### src/rtl/msrh_dcache_refill_ctrl.sv
// L1 data-cache miss handling and refill sequencer.
// Accepts line misses from the LSU pipes, merges misses to the same line, fetches each line
// from L2 in round-robin entry order, writes returned lines through the array update port
// and tells the LSU pipes which entry has finished.
module msrh_dcache_refill_ctrl #(
  parameter  int REQ_NUM   = 2,
  parameter  int ENTRY_NUM = 4,
  parameter  int PADDR_W   = 56,
  parameter  int LINE_W    = 512,
  localparam int ID_W      = $clog2(ENTRY_NUM),
  localparam int OFS_W     = $clog2(LINE_W / 8)
) (
  input  logic                       i_clk,
  input  logic                       i_reset_n,
  input  logic [REQ_NUM-1:0]         i_miss_valid,
  input  logic [REQ_NUM*PADDR_W-1:0] i_miss_paddr,
  output logic [REQ_NUM-1:0]         o_miss_ready,
  output logic [REQ_NUM*ID_W-1:0]    o_miss_id,
  output logic                       o_l2_req_valid,
  input  logic                       i_l2_req_ready,
  output logic [PADDR_W-1:0]         o_l2_req_paddr,
  output logic [ID_W-1:0]            o_l2_req_tag,
  input  logic                       i_l2_resp_valid,
  input  logic [ID_W-1:0]            i_l2_resp_tag,
  input  logic [LINE_W-1:0]          i_l2_resp_data,
  output logic                       o_dc_update_valid,
  output logic [PADDR_W-1:0]         o_dc_update_addr,
  output logic [LINE_W-1:0]          o_dc_update_data,
  output logic                       o_refill_done_valid,
  output logic [ID_W-1:0]            o_refill_done_id,
  output logic                       o_full
);

  // Entries store the line address only; offset bits are implied zero.
  localparam int LINE_A_W = PADDR_W - OFS_W;

  typedef enum logic [1:0] {
    ST_IDLE       = 2'd0,
    ST_WAIT_ISSUE = 2'd1,
    ST_WAIT_RESP  = 2'd2,
    ST_WRITE      = 2'd3
  } state_t;

  state_t              r_state [ENTRY_NUM];
  logic [LINE_A_W-1:0] r_addr  [ENTRY_NUM];
  logic [LINE_W-1:0]   r_data  [ENTRY_NUM];

  logic                r_slot_valid;
  logic [ID_W-1:0]     r_slot_id;
  logic [ID_W-1:0]     r_rr_ptr;

  logic [LINE_A_W-1:0]       w_req_line  [REQ_NUM];
  logic [ENTRY_NUM-1:0]      w_pend_match[REQ_NUM];
  logic [ENTRY_NUM-1:0]      w_wr_match  [REQ_NUM];
  logic [ID_W-1:0]           w_pend_id   [REQ_NUM];
  logic [REQ_NUM*OFS_W-1:0]  w_unused_ofs;

  logic                w_free_found;
  logic [ID_W-1:0]     w_free_id;
  logic                w_alloc_valid;
  logic [ID_W-1:0]     w_alloc_id;
  logic [LINE_A_W-1:0] w_alloc_line;

  logic                w_l2_hs;
  logic [ID_W-1:0]     w_search_ptr;
  logic [ENTRY_NUM-1:0] w_cand;
  logic                w_cand_found;
  logic [ID_W-1:0]     w_cand_id;

  logic [ENTRY_NUM-1:0] w_not_idle;
  logic                w_wr_valid;
  logic [ID_W-1:0]     w_wr_id;

  // Per-port line address and line comparison against every live entry.
  genvar gi, ge;
  generate
    for (gi = 0; gi < REQ_NUM; gi++) begin : g_port
      assign w_req_line[gi] = i_miss_paddr[gi*PADDR_W+OFS_W +: LINE_A_W];
      assign w_unused_ofs[gi*OFS_W +: OFS_W] = i_miss_paddr[gi*PADDR_W +: OFS_W];
      for (ge = 0; ge < ENTRY_NUM; ge++) begin : g_cmp
        assign w_pend_match[gi][ge] = ((r_state[ge] == ST_WAIT_ISSUE) || (r_state[ge] == ST_WAIT_RESP))
                                      && (r_addr[ge] == w_req_line[gi]);
        assign w_wr_match[gi][ge]   = (r_state[ge] == ST_WRITE) && (r_addr[ge] == w_req_line[gi]);
      end
    end
  endgenerate

  // Encode the pending entry that owns each port's line (at most one can match).
  always_comb begin
    for (int p = 0; p < REQ_NUM; p++) begin
      w_pend_id[p] = '0;
      for (int e = ENTRY_NUM - 1; e >= 0; e--) begin
        if (w_pend_match[p][e]) w_pend_id[p] = ID_W'(e);
      end
    end
  end

  // Lowest IDLE entry; entries leaving WRITE this cycle are still WRITE here.
  always_comb begin
    w_free_found = 1'b0;
    w_free_id    = '0;
    for (int e = ENTRY_NUM - 1; e >= 0; e--) begin
      if (r_state[e] == ST_IDLE) begin
        w_free_found = 1'b1;
        w_free_id    = ID_W'(e);
      end
    end
  end

  // Port arbitration, lowest port first: merge, replay on a line being written, or allocate once.
  always_comb begin
    w_alloc_valid = 1'b0;
    w_alloc_id    = '0;
    w_alloc_line  = '0;
    o_miss_ready  = '0;
    o_miss_id     = '0;
    for (int p = 0; p < REQ_NUM; p++) begin
      if (i_reset_n && i_miss_valid[p]) begin
        if (|w_pend_match[p]) begin
          o_miss_ready[p]              = 1'b1;
          o_miss_id[p*ID_W +: ID_W]    = w_pend_id[p];
        end else if (!(|w_wr_match[p])) begin
          if (w_alloc_valid) begin
            if (w_alloc_line == w_req_line[p]) begin
              o_miss_ready[p]           = 1'b1;
              o_miss_id[p*ID_W +: ID_W] = w_alloc_id;
            end
          end else if (w_free_found) begin
            w_alloc_valid             = 1'b1;
            w_alloc_id                = w_free_id;
            w_alloc_line              = w_req_line[p];
            o_miss_ready[p]           = 1'b1;
            o_miss_id[p*ID_W +: ID_W] = w_free_id;
          end
        end
      end
    end
  end

  // Issue candidates: waiting entries plus this cycle's allocation, minus the one handshaking now.
  assign w_l2_hs      = r_slot_valid && i_l2_req_ready;
  assign w_search_ptr = w_l2_hs ? (r_slot_id + ID_W'(1)) : r_rr_ptr;

  generate
    for (gi = 0; gi < ENTRY_NUM; gi++) begin : g_cand
      assign w_cand[gi] = ((r_state[gi] == ST_WAIT_ISSUE) && !(w_l2_hs && (r_slot_id == ID_W'(gi))))
                          || (w_alloc_valid && (w_alloc_id == ID_W'(gi)));
      assign w_not_idle[gi] = (r_state[gi] != ST_IDLE);
    end
  endgenerate

  // Round-robin scan starting at the (possibly just advanced) pointer.
  always_comb begin
    w_cand_found = 1'b0;
    w_cand_id    = '0;
    for (int k = 0; k < ENTRY_NUM; k++) begin
      if (!w_cand_found && w_cand[(int'(w_search_ptr) + k) % ENTRY_NUM]) begin
        w_cand_found = 1'b1;
        w_cand_id    = ID_W'((int'(w_search_ptr) + k) % ENTRY_NUM);
      end
    end
  end

  // Issue slot: reload when empty or when the current request is accepted.
  always_ff @(posedge i_clk or negedge i_reset_n) begin
    if (!i_reset_n) begin
      r_slot_valid <= 1'b0;
      r_slot_id    <= '0;
      r_rr_ptr     <= '0;
    end else begin
      if (!r_slot_valid || w_l2_hs) begin
        r_slot_valid <= w_cand_found;
        r_slot_id    <= w_cand_id;
      end
      if (w_l2_hs) r_rr_ptr <= r_slot_id + ID_W'(1);
    end
  end

  assign o_l2_req_valid = r_slot_valid;
  assign o_l2_req_tag   = r_slot_valid ? r_slot_id : '0;
  assign o_l2_req_paddr = r_slot_valid ? {r_addr[r_slot_id], {OFS_W{1'b0}}} : '0;

  // Lowest-index WRITE entry owns the single array update port this cycle.
  always_comb begin
    w_wr_valid = 1'b0;
    w_wr_id    = '0;
    for (int e = ENTRY_NUM - 1; e >= 0; e--) begin
      if (r_state[e] == ST_WRITE) begin
        w_wr_valid = 1'b1;
        w_wr_id    = ID_W'(e);
      end
    end
  end

  assign o_dc_update_valid   = w_wr_valid;
  assign o_dc_update_addr    = w_wr_valid ? {r_addr[w_wr_id], {OFS_W{1'b0}}} : '0;
  assign o_dc_update_data    = w_wr_valid ? r_data[w_wr_id] : '0;
  assign o_refill_done_valid = w_wr_valid;
  assign o_refill_done_id    = w_wr_id;
  assign o_full              = &w_not_idle;

  // Per-entry lifecycle: allocate, issue, capture returned line, write it back.
  generate
    for (gi = 0; gi < ENTRY_NUM; gi++) begin : g_entry
      always_ff @(posedge i_clk or negedge i_reset_n) begin
        if (!i_reset_n) begin
          r_state[gi] <= ST_IDLE;
          r_addr[gi]  <= '0;
          r_data[gi]  <= '0;
        end else begin
          case (r_state[gi])
            ST_IDLE: begin
              if (w_alloc_valid && (w_alloc_id == ID_W'(gi))) begin
                r_state[gi] <= ST_WAIT_ISSUE;
                r_addr[gi]  <= w_alloc_line;
              end
            end
            ST_WAIT_ISSUE: begin
              if (w_l2_hs && (r_slot_id == ID_W'(gi))) r_state[gi] <= ST_WAIT_RESP;
            end
            ST_WAIT_RESP: begin
              if (i_l2_resp_valid && (i_l2_resp_tag == ID_W'(gi))) begin
                r_state[gi] <= ST_WRITE;
                r_data[gi]  <= i_l2_resp_data;
              end
            end
            ST_WRITE: begin
              if (w_wr_valid && (w_wr_id == ID_W'(gi))) r_state[gi] <= ST_IDLE;
            end
            default: r_state[gi] <= ST_IDLE;
          endcase
        end
      end
    end
  endgenerate

  // Responses whose tag has no fetch outstanding are dropped; make them visible in simulation.
  always @(posedge i_clk) begin
    if (i_reset_n && i_l2_resp_valid) begin
      assert (r_state[i_l2_resp_tag] == ST_WAIT_RESP)
        else $warning("msrh_dcache_refill_ctrl: L2 response tag %0d has no outstanding fetch, dropped",
                      i_l2_resp_tag);
    end
  end

endmodule
### config.mk
export PLATFORM = asap7
export DESIGN_NAME = msrh_dcache_refill_ctrl
export DESIGN_NICKNAME = d
export VERILOG_FILES = /design/src/rtl/msrh_dcache_refill_ctrl.sv
export SDC_FILE = /design/constraint.sdc
export NUM_CORES = 2
export LEC_CHECK = 0
export BUFFER_PORTS_ARGS = -buffer_cell BUFx2_ASAP7_75t_R
export CELL_PAD_IN_SITES_DETAIL_PLACEMENT = 0
export CELL_PAD_IN_SITES_GLOBAL_PLACEMENT = 1
export CORE_MARGIN = 1.5
export CORE_UTILIZATION = 46
export CORNER = WC
export CTS_CLUSTER_SIZE = 14
export DETAILED_ROUTE_END_ITERATION = 10
export GPL_TIMING_DRIVEN = 1
export HOLD_SLACK_MARGIN = 5.0
export PLACE_DENSITY_LB_ADDON = 0.08
export SETUP_SLACK_MARGIN = 10.0
export SLEW_MARGIN = 40
export SYNTH_ARGS = -nofsm -noshare
export SYNTH_HDL_FRONTEND = slang
export SYNTH_SLANG_ARGS = --single-unit
### constraint.sdc
# times in ps, capacitances in fF
create_clock -name i_clk -period 1960 [get_ports i_clk]
set_clock_uncertainty 20 [all_clocks]
set_input_delay 392 -clock i_clk [delete_from_list [all_inputs] [get_ports i_clk]]
set_output_delay 392 -clock i_clk [all_outputs]
set_load 1 [all_outputs]
==> results.py <==
metrics = {
    "floorplanning": {
        "die-height_microns": 66.9,
        "core_area_sq_um": 4070,
        "die-area_sq_um": 4480,
        "ios": 1270,
        "dieWidth_microns": 66.9,
        "core.rowCount": 236,
        "start_util_pct": 46.2,
    },
    "cells_and_area": {
        "antenna_cells": 0,
        "fin_nets": 17300,
        "syn_to_final_growth_pct": 16.5,
        "drive_gt1_share_pct": 30.7,
        "fill_cells": 22100,
    },
    "clocking": {
        "h-tree-depth": 4,
        "cts_tree": "done",
        "cts_resized": 0,
        "cts_hold_buf": 0,
        "clockBufferDepth": 4,
        "clock-sinks": 2261,
        "clk_latency_ps": 173,
        "clk_pin_slew_ps": 18,
        "post_cts.repair.setup_buffers": 0,
        "cts_root_buffer": "BUFx16f",
        "cts_buffers": 183,
    },
    "placed_design": {
        "dp_hpwl_mm": 40.6,
        "io_buffers": 1245,
        "dpl_worst_slack_ps": 178,
        "gp_congestion": 0.690,
    },
    "setup_path": {
        "cp-start-kind": "input pin",
        "reg2reg_depth": 13,
        "worstPathArrival_ps": 1408,
        "cp.required_ps": 1548,
        "r2r-start": "r_addr[177]$_DFFE_PN0P_",
        "critPathMaxFanout": 32,
        "endpoint_kind": "output port",
        "worstSetupPathType": "in2out",
        "ff2ff_setup_slack_ps": 730,
        "worstReg2RegEnd": "r_addr[138]$_DFFE_PN0P_",
    },
    "sta": {
        "max_freq_mhz": 550,
        "min_period_ps": 1820,
        "fin_crit_sh_pct": 92.8,
        "slew_headroom_pct": 36.4,
        "worst_slack_ps": 140,
        "rsz0062_at_grt": "false",
        "hold_viol": 0,
        "setup_tns_ps": 0,
        "setup_violations": 0,
        "finalMaxSlewViolations": 0,
        "tightest_slew_ps": 204,
    },
    "logic_synthesis": {
        "synth_top_area_share_pct": 45.6,
        "async_flop_share_pct": 100,
        "ys_seq_area_share_pct": 45.6,
        "synthCells": 13600,
        "synth-main-ff-cell": "DFFASRHQNx1",
        "synth.avg_cell_area_sq_um": 0.138,
        "yosysTopAreaCell": "DFFASRHQNx1",
        "netlist_top_cells_area": "DFFASRHQNx1, AO21x1, OA211x2",
        "synth_warnings": 1,
        "syn-cell-area_sq_um": 1880,
        "ys_types": 44,
        "ys_seq_elements": 2261,
    },
    "grt": {
        "grt_overflow_total": 0,
        "grt_pass1_vias": 116000,
        "grt_pass1_wl_mm": 79.1,
        "grt_usage_pct": 14.5,
        "grt_max_degree": 83,
    },
    "routing": {
        "avgRoutedWirePerCell_microns": 3.26,
        "drc_errors": 0,
        "drt-initial-drc-count": 3730,
        "wl_m3_mm": 24.7,
        "m4WireLength_mm": 7.62,
        "first_pass_iters": 6,
        "ant_nets": 0,
        "wl_mm": 56.6,
        "vias": 137000,
        "drt-m2-wl_mm": 19.9,
        "vias_per_cell": 7.90,
    },
    "hold_path": {
        "min_to": "r_data[795]$_DFFE_PN0P_",
        "min_path_type": "reg2reg",
        "hold_start": "r_data[795]$_DFFE_PN0P_",
        "worstHoldPathCells": 2,
    },
    "pwr": {
        "vdd_ir_drop_max_mv": 1.35,
        "pwr_density_cell_nw_per_um2": 3270,
        "finalPower_mw": 7.17,
        "leakage_nw": 22400,
    },
    "job": {
        "cap_violations": 0,
    },
    "outcome": {
        "status": "complete, no violations",
    },
}
==> cells in the final DEF (no fill, tap or decap), types with 11 or more instances in the layout <==
cell type | Yosys | layout
DFFASRHQNx1 | 2261 | 2261
TIEHIx1 | 1 | 2261
AO21x1 | 2080 | 2078
NOR2x1 | 1592 | 1592
NAND2x1 | 1460 | 1460
BUFx2 | 1172 | 1290
INVx1 | 1266 | 1262
OA211x2 | 1251 | 1251
OA21x2 | 823 | 823
AND2x2 | 547 | 547
XNOR2x2 | 236 | 236
XOR2x2 | 205 | 205
BUFx16f | 0 | 196
BUFx24 | 0 | 168
OR4x1 | 123 | 123
BUFx5 | 0 | 114
AND4x1 | 113 | 112
BUFx6f | 9 | 64
XNOR2x1 | 58 | 58
AND3x1 | 54 | 53
AO32x1 | 52 | 52
BUFx3 | 49 | 45
OR5x1 | 45 | 44
OR2x2 | 41 | 41
BUFx12f | 0 | 40
OR3x1 | 34 | 33
AOI21x1 | 27 | 27
BUFx12 | 0 | 26
AO22x1 | 25 | 25
AND5x1 | 27 | 25
NOR3x1 | 19 | 19
BUFx10 | 0 | 18
TIELOx1 | 1 | 12
AO221x1 | 11 | 11
BUFx4 | 0 | 11
==> state kept, by name, summed over array words and instances (netlist names) <==
register and flops:
r_data 2048, r_addr 200, r_state 8, r_rr_ptr 2
r_slot_id 2, o_l2_req_valid 1
==> critical path: stages <==
cell and delay, ps:
BUFx2 66, XNOR2x2 72, OR4x1 67, OR4x1 69, OR5x1 106, AND2x4 72
AND2x4 66, BUFx12f 44, OA211x2 61, OA33x2 60, OR5x1 77, OR4x1 88
OR4x1 69, NAND2x1 34, BUFx2 38
==> per-layer routing <==
| metal | GRT usage (%) | part of all wire [%] | up-vias |
|---|---|---|---|
| M4 | 6.46 | 13 | 1573 |
| M5 | 6.69 | 7.7 | 56 |
| M1 | - | - | 48700 |
| M2 | 32.7 | 35 | 77900 |
| M3 | 26.5 | 44 | 9030 |
| M7 | 0.0514 | 0.074 | - |
| M6 | 0.0259 | 0.053 | 20 |
==> final cells by class <==
cell class                      count  area (sq um)  share of cell area, %
Clock buffer                      186          79.0                   3.61
Sequential cell                  2261           857                   39.1
Timing Repair Buffer             1787           199                   9.10
Multi-Input combinational cell   8876           877                   40.0
Tie cell                         2273          99.4                   4.54
Inverter                         1266          55.5                   2.53
Clock inverter                      9          2.84                  0.130
Tap cell                          710          20.7                  0.945
==> worst max-delay path by stage <==
| stage | start | endpoint | slack [ps] | cells past startpoint |
|---|---|---|---|---|
| final | i_miss_paddr[50] | o_miss_id[2] | 140 | 15 |
| after global routing | i_miss_paddr[50] | o_miss_id[2] | 140 | 15 |
| after CTS | i_miss_paddr[38] | o_miss_id[2] | 176 | 15 |
| after detailed placement | i_miss_paddr[38] | o_miss_id[2] | 178 | 15 |
| after global placement | i_miss_paddr[50] | o_miss_id[2] | 141 | 14 |
| after floorplan | i_miss_paddr[19] | o_miss_id[2] | 435 | 15 |
==> synthesized netlist by cell type, types with 8 or more instances <==
library cell     n
NOR3x1          19
BUFx2         1172
AND5x1          27
OA21x2         823
XNOR2x2        236
DFFASRHQNx1   2261
AND4x1         113
OA211x2       1251
AND3x1          54
XOR2x2         205
OR5x1           45
INVx1         1266
AOI21x1         27
AO21x1        2080
BUFx3           49
BUFx6f           9
OAI22x1          8
OR2x2           41
XNOR2x1         58
AO32x1          52
NAND2x1       1460
AOI22x1          9
NOR2x1        1592
AO22x1          25
AND2x2         547
AO221x1         11
OR4x1          123
OR3x1           34
==> metrics by stage <==
step                util (%)  std cells  hold WS [ps]  area, sq um
CTS                     52.8      17200          87.0         2150
finish                  53.8      17400          86.5         2190
global placement        49.8      16900          85.6         2030
global route            53.8      17400          92.7         2190
floorplan                  -      15900          83.3         1980
detailed placement      50.8      17000          86.3         2070
==> logic make-up after synthesis <==
| logic type | synth area share (%) |
|---|---|
| flops | 45.6 |
| buf+inv | 7.82 |
| compound gates | 23.0 |
| other cells | 0.00465 |
| xor+xnor | 4.30 |
| simple gates | 19.3 |
==> where the power goes <==
part / leakage (nW) / switching, mW / internal [mW]
Combinational: 14900 / 1.58 / 2.05
Clock: 1820 / 0.400 / 0.727
Sequential: 5680 / 0.478 / 1.92
Total: 22400 / 2.46 / 4.70
(Power assumes the default switching activity.)
